### src/rtl/key_ctrl_fsm.sv
// Key-driven control for clock/calendar editing: set-mode FSM, edit cursor,
// increment/commit/abort strobes and time/date display select.
module key_ctrl_fsm #(
    parameter int DIGITS       = 6,
    parameter int CUR_W        = 3,
    parameter int IDLE_TIMEOUT = 500_000_000
) (
    input  logic             clk,
    input  logic             rst,
    input  logic             key_mode,
    input  logic             key_move,
    input  logic             key_add,
    input  logic             key_switch,
    output logic [1:0]       set_mode,
    output logic [CUR_W-1:0] cursor,
    output logic             inc_pulse,
    output logic             commit_pulse,
    output logic [1:0]       commit_sel,
    output logic             abort_pulse,
    output logic             disp_sel
);

    localparam int CNT_W = (IDLE_TIMEOUT > 2) ? $clog2(IDLE_TIMEOUT) : 1;
    localparam logic [CNT_W-1:0] CNT_MAX = CNT_W'(IDLE_TIMEOUT - 1);
    localparam logic [CUR_W-1:0] CUR_MAX = CUR_W'(DIGITS - 1);

    typedef enum logic [1:0] {
        RUN       = 2'd0,
        SET_TIME  = 2'd1,
        SET_DATE  = 2'd2,
        SET_ALARM = 2'd3
    } mode_t;

    mode_t            state_q, state_d, state_nxt;
    logic [CUR_W-1:0] cur_q, cur_d;
    logic [CNT_W-1:0] cnt_q, cnt_d;
    logic [1:0]       csel_q, csel_d;
    logic             disp_q, disp_d;
    logic             inc_q, inc_d;
    logic             commit_q, commit_d;
    logic             abort_q, abort_d;
    logic [3:0]       k_q, k_prev, press;
    logic             in_set, timeout;

    // bit order {mode, move, add, switch}; 1->0 edge of the registered level
    assign press   = k_prev & ~k_q;
    assign in_set  = (state_q != RUN);
    assign timeout = in_set && (cnt_q == CNT_MAX);

    always_comb begin
        state_nxt = RUN;
        unique case (state_q)
            RUN:       state_nxt = SET_TIME;
            SET_TIME:  state_nxt = SET_DATE;
            SET_DATE:  state_nxt = SET_ALARM;
            SET_ALARM: state_nxt = RUN;
            default:   state_nxt = RUN;
        endcase
    end

    always_comb begin
        state_d  = state_q;
        cur_d    = cur_q;
        cnt_d    = '0;
        csel_d   = csel_q;
        disp_d   = disp_q;
        inc_d    = 1'b0;
        commit_d = 1'b0;
        abort_d  = 1'b0;
        if (in_set) begin
            cnt_d = cnt_q + 1'b1;
        end
        // a mode press beats a timeout landing in the same cycle
        priority case (1'b1)
            press[3]: begin
                state_d = state_nxt;
                cur_d   = '0;
                cnt_d   = '0;
                if (in_set) begin
                    commit_d = 1'b1;
                    csel_d   = state_q;
                end
            end
            timeout: begin
                state_d = RUN;
                cur_d   = '0;
                cnt_d   = '0;
                abort_d = 1'b1;
            end
            press[2]: begin
                if (in_set) begin
                    cur_d = (cur_q == CUR_MAX) ? '0 : cur_q + 1'b1;
                    cnt_d = '0;
                end
            end
            press[1]: begin
                if (in_set) begin
                    inc_d = 1'b1;
                    cnt_d = '0;
                end
            end
            press[0]: begin
                if (!in_set) begin
                    disp_d = ~disp_q;
                end
            end
            default: ;
        endcase
    end

    always_ff @(posedge clk) begin
        if (rst) begin
            k_q      <= '1;
            k_prev   <= '1;
            state_q  <= RUN;
            cur_q    <= '0;
            cnt_q    <= '0;
            csel_q   <= '0;
            disp_q   <= 1'b0;
            inc_q    <= 1'b0;
            commit_q <= 1'b0;
            abort_q  <= 1'b0;
        end else begin
            k_q      <= {key_mode, key_move, key_add, key_switch};
            k_prev   <= k_q;
            state_q  <= state_d;
            cur_q    <= cur_d;
            cnt_q    <= cnt_d;
            csel_q   <= csel_d;
            disp_q   <= disp_d;
            inc_q    <= inc_d;
            commit_q <= commit_d;
            abort_q  <= abort_d;
        end
    end

    assign set_mode     = state_q;
    assign cursor       = cur_q;
    assign inc_pulse    = inc_q;
    assign commit_pulse = commit_q;
    assign commit_sel   = csel_q;
    assign abort_pulse  = abort_q;
    assign disp_sel     = disp_q;

endmodule
### config.mk
export PLATFORM = asap7
export DESIGN_NAME = key_ctrl_fsm
export DESIGN_NICKNAME = d
export VERILOG_FILES = /design/src/rtl/key_ctrl_fsm.sv
export SDC_FILE = /design/constraint.sdc
export NUM_CORES = 1
export LEC_CHECK = 0
export BUFFER_PORTS_ARGS = -buffer_cell BUFx2_ASAP7_75t_R
export CAP_MARGIN = 20
export CORE_ASPECT_RATIO = 1.75
export CORE_MARGIN = 1.5
export CORE_UTILIZATION = 55
export CORNER = BC
export CTS_CLUSTER_SIZE = 28
export DETAILED_ROUTE_END_ITERATION = 10
export PLACE_DENSITY = 0.76
export SLEW_MARGIN = 20
export SYNTH_ARGS = -nofsm -noshare
export SYNTH_HDL_FRONTEND = slang
export SYNTH_SLANG_ARGS = --single-unit
### constraint.sdc
# times in ps, capacitances in fF
create_clock -name clk -period 240 [get_ports clk]
set_input_delay 48 -clock clk [delete_from_list [all_inputs] [get_ports clk]]
set_output_delay 48 -clock clk [all_outputs]
set_load 3 [all_outputs]
==> summary.md, run 1 <==
| Metric | Value |
|---|---|
| Post-route setup slack | `7.57 ps` |
| RSZ-0062 raised after global routing | `no` |
| Rows | `35` |
| Finished Cell Area | `34.8 um^2` |
| CP arrival | `268 ps` |
| Tmin final | `232 ps` |
| Worst hold margin | `15.5 ps` |
| Starting Density | `0.572` |
| Endpoint type of the worst setup path | `register` |
| Critical Path RT | `276 ps` |
| Yosys Warn Count | `1` |
| Seq pwr share | `0.523` |
| Die area | `109 um^2` |
| DRT antenna net count | `0` |
| Pwr Total | `0.589 mW` |
| Hold Vio Cnt, Final | `0` |
| DRC | `0` |
| Final nets | `251` |
| Syn Area/Cell | `0.137 um^2` |
| Die Wd | `8.56 um` |
| Synthesized area | `29.8 um^2` |
| Pre-CTS WS | `8.96 ps` |
| Hold buffers post-CTS | `0` |
| Vias post-DR | `1949` |
| Max frequency | `4300 MHz` |
| 1st-pass router iterations | `2` |
| Final setup vio count | `0` |
| Slew Limit Fails | `0` |
| First-pass GRT wire length | `818 um` |
| Num Clock Sinks | `48` |
| Clock root cell | `BUFx2` |
| Number of max-cap violations | `0` |
| Finished Layout Cells | `316` |
| Clock skew | `3.87 ps` |
| CTS buffer count | `5` |
| Power share of the combinational group | `0.050` |
| Vias in the first global route | `1853` |
| Number of buffers added on ports | `16` |
| Die height | `12.7 um` |
| Flops & latches, synth | `48` |
| Crit Path Category | `register to register` |
| Drt initial violations | `48` |
| Post-CTS Setup Repair Bufs | `0` |
| Netlist cell types | `28` |
| Core footprint | `52.1 um^2` |
| Final period utilization | `0.968` |
| Drt total wl | `491 um` |
| CTS tree | `built` |
| Outcome | `finished, final reports clean` |
| Clk Latency, worst-skew pair | `43 ps` |
| Diodes inserted | `0` |
| P_int | `0.461 mW` |
| PD cells | `17000 nW/um^2` |
| Psw | `0.128 mW` |
| M2 Wirelength | `170 um` |
| GRT Total Usage | `0.0560` |
| Worst slew pin tran | `59.7 ps` |
| PostCTS Resize Cnt | `0` |
| Synth Instances | `217` |
| Startpoint Class | `register` |
| Layout cell share with drive strength beyond 1 | `0.297` |
| Net Sw Frac | `0.217` |
| Area delta synth->final | `16.7%` |
| Placed cell area | `33.4 um^2` |
| Hold WC Path Type | `primary input to register` |
| Worst-path clk slew | `35 ps` |
| DR WL/cell | `1.55 um` |
| Worst vdd ir | `10700 uV` |
| Crit path max fanout | `10` |
| Setup_tns | `0 ps` |
| DR vias/cell | `6.17` |
| Leakage | `21.5 nW` |
| Post-Synthesis Net Count | `223` |
| DR WL M4 | `20 um` |
| Io pins | `17` |
| Relative slew slack | `0.813` |
| H-tree levels | `2` |
| Fill count | `318` |
| Routed length on M3 | `288 um` |
| Placed Cells | `308` |
| HPWL after DPL | `375 um` |
| Routability cong. | `0.513` |
| Util after Layout | `0.668` |
| Largest net degree at the start of global routing | `17` |
| Sequential share of the synthesized area | `0.470` |
| Gr ovfl total | `0` |
| Clock share of power | `0.428` |
| CTS Buffer Depth | `2` |
## flip-flops by register name, indices dropped and copies added, names as in the netlist
register      cells
cnt_q            29
k_prev            4
k_q               4
cursor            3
commit_sel        2
set_mode          2
abort_pulse       1
commit_pulse      1
disp_sel          1
inc_pulse         1
## final cells by class
| class | instances | area [um^2] | share of cell area |
|---|---|---|---|
| timing repair buffer | 28 | 2.22 | 0.0638 |
| tap | 70 | 2.04 | 0.0587 |
| multi-input combinational | 144 | 14.4 | 0.414 |
| clock inverter | 1 | 0.102 | 0.00294 |
| clock buffer | 7 | 1.24 | 0.0357 |
| inverter | 18 | 0.787 | 0.0227 |
| sequential | 48 | 14.0 | 0.403 |
## kinds of logic after synthesis
family	Yosys count	share of synthesized area
and+or+nand+nor	113	0.354
DFF	48	0.470
buffers and inverters	25	0.0470
AOI/OAI and AO/OA	24	0.0916
xor gates and xnor gates	7	0.0377
## cells in the final DEF (no fill, tap or decap), drive strengths merged
cell type,count
OR4,13
BUF,35
OR5,4
INV,19
NOR2,6
XNOR2,1
AOI22,1
AOI211,1
OAI21,8
XOR2,6
AND2,11
OR3,16
OA211,6
OR2,10
AND3,23
NAND2,22
AO21,5
OA21,1
NOR3,1
DFFHQN,48
AND4,6
AND5,1
AOI21,2
## cells in the mapped netlist
cell	count	area, um^2
XNOR2x2	1	0.160
OA21x2	1	0.102
OR3x2	1	0.102
DFFHQNx1	48	14.0
AOI211x1	1	0.175
OA211x2	6	0.700
AND2x4	2	0.292
OR5x1	4	0.467
AO21x1	5	0.437
OR3x1	15	1.31
NAND2x1	22	1.92
BUFx2	4	0.292
AND2x2	9	0.787
BUFx6f	1	0.146
AND3x2	1	0.102
XOR2x2	6	0.962
AND5x1	1	0.117
OR4x1	13	1.33
AND4x1	6	0.612
NOR2x1	6	0.525
INVx1	18	0.787
OAI21x1	8	0.933
NOR3x1	1	0.160
AOI21x1	2	0.233
AND3x1	22	1.92
OR2x2	10	0.875
AOI22x1	1	0.146
BUFx3	2	0.175
## power groups by stage
stage               clock network (mW)  logic, mW  registers (mW)
floorplan                            0     0.0224           0.319
global placement                     0     0.0293           0.320
detailed placement                   0     0.0292           0.320
CTS                              0.254     0.0294           0.308
global route                     0.264     0.0305           0.308
finish                           0.252     0.0292           0.308
## path summary, 6_finish.rpt
check                            endpoint  slack, ps        from  cells after the start
worst max-delay path            cnt_q[23]          8    cnt_q[1]                      5
worst min-delay path               k_q[0]         16  key_switch                      2
worst max register to register  cnt_q[23]          8    cnt_q[1]                      5
worst min register to register  k_prev[0]         35      k_q[0]                      1
## critical path, stage by stage, from the launching register on
cell	delay [ps]
DFFHQNx1	53
OR5x1	37
OR5x1	54
OR3x2	40
XOR2x2	28
AND2x4	13
## metal layers
layer / track usage / part of all wire / up-vias
M4: 0.0149 / 0.041 / 14
M5: 0.0184 / 0.022 / 0
M3: 0.138 / 0.59 / 63
M1: - / - / 806
M6: 0 / 0 / 0
M7: 0 / 0 / -
M2: 0.0945 / 0.35 / 1066
No activity file was read; power rests on OpenSTA's default activity.
==> run 2, diff against run 1 <==
Settings changed: CORE_UTILIZATION 55 to 40, PLACE_DENSITY 0.76 to not set.
==> run 2 against run 1 <==
Effect of this change: largest power group unchanged; die area grew 26%; power shrank 2.5%; clock skew fell by 0.94 ps; sequential power barely moved; clock power fell by 6%; critical path depth grew 1; register-to-register slack gained 18 ps; highest routed layer unchanged; global-route usage fell by 0.65 points; sequential share of layout area fell by 0.76 points; utilization fell by 17 points.
==> summary.md, run 2 (same netlist as run 1, synthesis figures left out) <==
| Metric | Value |
|---|---|
| Outcome | `finished, final reports clean` |
| RSZ-0062 raised after global routing | `no` |
| DRC | `0 (unchanged)` |
| Final period utilization | `0.895 (-0.0737)` |
| Worst hold margin | `15.9 ps (+0.390 ps)` |
| Number of buffers added on ports | `16 (unchanged)` |
| DR vias/cell | `5.66 (-8.2%)` |
| Critical Path RT | `283 ps (+8 ps)` |
| Diodes inserted | `0 (unchanged)` |
| Clk Latency, worst-skew pair | `44 ps (about the same)` |
| Max frequency | `4660 MHz (+8.2%)` |
| FF-to-FF setup slack | `25 ps (+18 ps)` |
| Commonest non-fill, non-tap cell in the layout | `DFFHQNx1` |
| CTS buffer count | `5 (unchanged)` |
| Crit Path Category | `register to register` |
| Drt initial violations | `40 (-17%)` |
| Max FFs per register | `29 (unchanged)` |
| Endpoint type of the worst setup path | `register` |
| Core footprint | `71.7 um^2 (+38%)` |
| Hold buffers post-CTS | `0 (unchanged)` |
| Worst-path clk slew | `21 ps (-14 ps)` |
| H-tree levels | `2 (unchanged)` |
| Final setup vio count | `0 (unchanged)` |
| Tmin final | `215 ps (-17.7 ps)` |
| Final nets | `255 (+1.6%)` |
| Pwr Total | `0.574 mW (-2.5%)` |
| Num Clock Sinks | `48 (unchanged)` |
| Vias in the first global route | `1833 (-1.1%)` |
| Worst slew pin tran | `68.9 ps (+9.13 ps)` |
| Hold Vio Cnt, Final | `0 (unchanged)` |
| Gr ovfl total | `0 (unchanged)` |
| Die area | `137 um^2 (+26%)` |
| Die height | `14.4 um (+13%)` |
| Starting Density | `0.415 (-0.157)` |
| Largest registers | `cnt_q: 29 flops, k_prev: 4 flops, k_q: 4 flops` |
| Slew Limit Fails | `0 (unchanged)` |
| Worst vdd ir | `4340 uV (-59%)` |
| Layout cell share with drive strength beyond 1 | `0.308 (+0.0113)` |
| Clock skew | `2.93 ps (-0.940 ps)` |
| 1st-pass router iterations | `3 (+1)` |
| Area delta synth->final | `19.0%` |
| Drt total wl | `523 um (+6.5%)` |
| Startpoint Class | `register` |
| Crit path max fanout | `13 (+3)` |
| Clock root cell | `BUFx4` |
| Relative slew slack | `0.785 (-0.0285)` |
| CTS Buffer Depth | `2 (unchanged)` |
| Commonest non-fill, non-tap cells in the layout | `DFFHQNx1 (48), NAND2x1 (22), AND3x1 (22), INVx1 (18), BUFx2 (16)` |
| Largest net degree at the start of global routing | `16 (-1)` |
| CP arrival | `258 ps (-10 ps)` |
| Setup_tns | `0 ps (unchanged)` |
| Leakage | `22.1 nW (+2.7%)` |
| Top reg by flops | `cnt_q` |
| PostCTS Resize Cnt | `0 (unchanged)` |
| Rows | `41 (+17%)` |
| Post-CTS Setup Repair Bufs | `0 (unchanged)` |
| DR WL/cell | `1.58 um (+1.4%)` |
| Vias post-DR | `1880 (-3.5%)` |
| First-pass GRT wire length | `850 um (+3.9%)` |
| HPWL after DPL | `422 um (+12%)` |
| PD cells | `16200 nW/um^2 (-4.4%)` |
| Hold WC Path Type | `primary input to register` |
| GRT Total Usage | `0.0495 (-0.00652)` |
| CTS tree | `built` |
| DRT antenna net count | `0 (unchanged)` |
| Die Wd | `9.52 um (+11%)` |
| Io pins | `17 (unchanged)` |
| Number of max-cap violations | `0 (unchanged)` |
| Routability cong. | `0.532 (+3.9%)` |
## run 2: critical path: stages (launching register included)
cell	delay (ps)
DFFHQNx1	50
OR4x1	41
NOR2x1	14
AND4x1	28
NOR2x1	31
BUFx3	29
AND2x4	16
## run 2: per-stage QoR
stage,utilization,instance area (um^2),setup WS (ps),std cells
2_1_floorplan,-,29.8,14.6,217
3_3_place_gp,0.476,34.2,24.7,324
3_5_place_dp,0.476,34.2,23.9,324
4_1_cts,0.494,35.4,26.8,332
5_1_grt,0.494,35.4,20.6,332
6_report,0.494,35.4,25.3,332
## run 2: path summary, 6_finish.rpt
kind / start / to / cells past startpoint
setup / recovery: cnt_q[1] / cnt_q[19] / 6
setup reg to reg: cnt_q[1] / cnt_q[19] / 6
hold reg to reg: k_q[0] / k_prev[0] / 1
hold / removal: key_mode / k_q[3] / 2
## run 2: cell type report
| cell class | count | area [um^2] |
|---|---|---|
| multi-input combinational | 144 | 14.4 |
| clock buffer | 7 | 1.18 |
| tap | 82 | 2.39 |
| sequential | 48 | 14.0 |
| fill | 381 | 36.3 |
| timing repair buffer | 32 | 2.62 |
| clock inverter | 1 | 0.0729 |
| inverter | 18 | 0.787 |
## run 2: where the power goes
| part | internal, mW | switching, mW | total (mW) |
|---|---|---|---|
| Sequential | 0.304 | 0.00300 | 0.307 |
| Clock | 0.136 | 0.101 | 0.237 |
| Combinational | 0.0138 | 0.0168 | 0.0306 |
| Total | 0.453 | 0.121 | 0.574 |
## run 2: layer usage
layer / up-vias / wire [um] / track usage / part of all wire
M2: 1001 / 175 / 0.0833 / 0.33
M7: - / 0 / 0 / 0
M1: 814 / - / - / -
M3: 52 / 313 / 0.119 / 0.60
M6: 0 / 0 / 0 / 0
M5: 0 / 18 / 0.0193 / 0.034
M4: 13 / 17 / 0.0151 / 0.033
==> run 3, diff against run 2 <==
Settings changed: CELL_PAD_IN_SITES_DETAIL_PLACEMENT set to 0, CELL_PAD_IN_SITES_GLOBAL_PLACEMENT set to 1, CORE_MARGIN 1.5 to 1, PLACE_DENSITY_LB_ADDON set to 0.1.
==> run 3 against run 2 <==
Effect of this change: global-route usage up 1.2 points; fmax down 0.25%; via count up 3.9%; design area down 2.2%; sequential cell count unchanged; sequential power about the same; combinational power down 3%; critical path type unchanged; largest power group unchanged; highest routed layer unchanged.
==> summary.md, run 3 (same netlist as run 1, synthesis figures left out) <==
| Metric | Value |
|---|---|
| Clock skew | `2.76 ps (-0.174 ps)` |
| Post-CTS Setup Repair Bufs | `0 (unchanged)` |
| Crit path max fanout | `11 (-2)` |
| Pre-CTS WS | `24.5 ps (+0.631 ps)` |
| Outcome | `finished, final reports clean` |
| Hold WC Path Type | `primary input to register` |
| DRC | `0 (unchanged)` |
| Core footprint | `71.7 um^2 (unchanged)` |
| Endpoint type of the worst setup path | `register` |
| Setup_tns | `0 ps (unchanged)` |
| Clk Latency, worst-skew pair | `44 ps (about the same)` |
| FF-to-FF setup slack | `25 ps (about the same)` |
| PD cells | `14600 nW/um^2 (-9.6%)` |
| 1st-pass router iterations | `2 (-1)` |
| HPWL after DPL | `402 um (-4.7%)` |
| Crit Path Category | `register to register` |
| Worst-path clk slew | `21 ps (about the same)` |
| Diodes inserted | `0 (unchanged)` |
| DR vias/cell | `5.94 (+4.8%)` |
| CP arrival | `259 ps (about the same)` |
| Number of buffers added on ports | `16 (unchanged)` |
| Placed Cells | `321 (-0.93%)` |
| RSZ-0062 raised after global routing | `no` |
| Routability cong. | `0.506 (-5.0%)` |
| Gr ovfl total | `0 (unchanged)` |
| Worst slew pin tran | `54.9 ps (-14.0 ps)` |
| PostCTS Resize Cnt | `0 (unchanged)` |
| Die area | `114 um^2 (-17%)` |
| Area delta synth->final | `16.4%` |
| Largest net degree at the start of global routing | `16 (unchanged)` |
| Die Wd | `8.52 um (-11%)` |
| Drt initial violations | `37 (-7.5%)` |
| Slew Limit Fails | `0 (unchanged)` |
| Num Clock Sinks | `48 (unchanged)` |
| Clock root cell | `BUFx4` |
| Tmin final | `215 ps (+0.544 ps)` |
| Starting Density | `0.415 (unchanged)` |
| Max frequency | `4640 MHz (-0.25%)` |
| Die height | `13.4 um (-6.9%)` |
| DRT antenna net count | `0 (unchanged)` |
| Final nets | `252 (-1.2%)` |
| Largest registers | `cnt_q: 29 flops, k_prev: 4 flops, k_q: 4 flops` |
| CTS buffer count | `5 (unchanged)` |
| Util after Layout | `0.483 (-0.0108)` |
| Worst vdd ir | `4180 uV (-3.7%)` |
| Top reg by flops | `cnt_q` |
| Io pins | `17 (unchanged)` |
| Startpoint Class | `register` |
| Vias post-DR | `1953 (+3.9%)` |
| H-tree levels | `2 (unchanged)` |
| CTS Buffer Depth | `2 (unchanged)` |
| Drt total wl | `528 um (+0.96%)` |
| Relative slew slack | `0.829 (+0.0437)` |
| GRT Total Usage | `0.0617 (+0.0122)` |
| Vias in the first global route | `1902 (+3.8%)` |
| Rows | `41 (unchanged)` |
| Layout cell share with drive strength beyond 1 | `0.300 (-0.00840)` |
| First-pass GRT wire length | `863 um (+1.5%)` |
| Hold Vio Cnt, Final | `0 (unchanged)` |
| CTS tree | `built` |
| Final period utilization | `0.897 (+0.00227)` |
| Hold buffers post-CTS | `0 (unchanged)` |
| Number of max-cap violations | `0 (unchanged)` |
| Finished Layout Cells | `329 (-0.90%)` |
| DR WL/cell | `1.60 um (+1.9%)` |
| Post-route setup slack | `24.7 ps (-0.544 ps)` |
| Commonest non-fill, non-tap cell in the layout | `DFFHQNx1` |
| Final setup vio count | `0 (unchanged)` |
| Critical Path RT | `284 ps (about the same)` |
| Commonest non-fill, non-tap cells in the layout | `DFFHQNx1 (48), NAND2x1 (22), AND3x1 (22), INVx1 (18), BUFx2 (16)` |
| Max FFs per register | `29 (unchanged)` |
| Leakage | `21.0 nW (-4.7%)` |
-- run 3: cell count changes in the layout (fill, tap and decap cells not counted) --
cell	previous run	this run
BUFx24	1	0
BUFx6f	1	0
INVx5	0	1
BUFx4f	0	1
BUFx3	15	13
BUFx12	1	0
-- run 3: final timing paths --
check / start / end / cells after the start
worst min-delay path: key_switch / k_q[0] / 2
worst max register to register: cnt_q[1] / cnt_q[14] / 6
worst min register to register: k_q[0] / k_prev[0] / 1
worst max-delay path: cnt_q[1] / cnt_q[14] / 6
-- run 3: final cells by class --
cell class / count / area, um^2
Fill cell: 389 / 37.1
Multi-Input combinational cell: 144 / 14.4
Sequential cell: 48 / 14.0
Tap cell: 82 / 2.39
Timing Repair Buffer: 29 / 2.30
Inverter: 18 / 0.787
Clock buffer: 6 / 0.627
Clock inverter: 2 / 0.175
-- run 3: power by group --
| group | switching, mW | internal, mW |
|---|---|---|
| registers | 0.00341 | 0.304 |
| logic | 0.0166 | 0.0130 |
| clock network | 0.105 | 0.0661 |
| total | 0.125 | 0.383 |
-- run 3: through the flow --
stage               instance area, um^2  total power, mW  hold WS, ps
detailed placement                 33.9            0.349         32.9
CTS                                34.7            0.512         14.5
global route                       34.7            0.522         13.1
global placement                   33.9            0.349         32.8
finish                             34.7            0.508         15.5
floorplan                          29.8            0.342         32.2
-- run 3: critical path, stage by stage (launching register included) --
cell	delay (ps)
DFFHQNx1	50
OR4x1	43
NOR2x1	14
AND4x1	29
NOR2x1	27
BUFx3	29
AND2x2	19
-- run 3: routing by layer --
metal	GRT usage	wire length, um
M3	0.146	307
M6	0	0
M2	0.107	179
M4	0.0182	23
M5	0.0246	17
M7	0	0
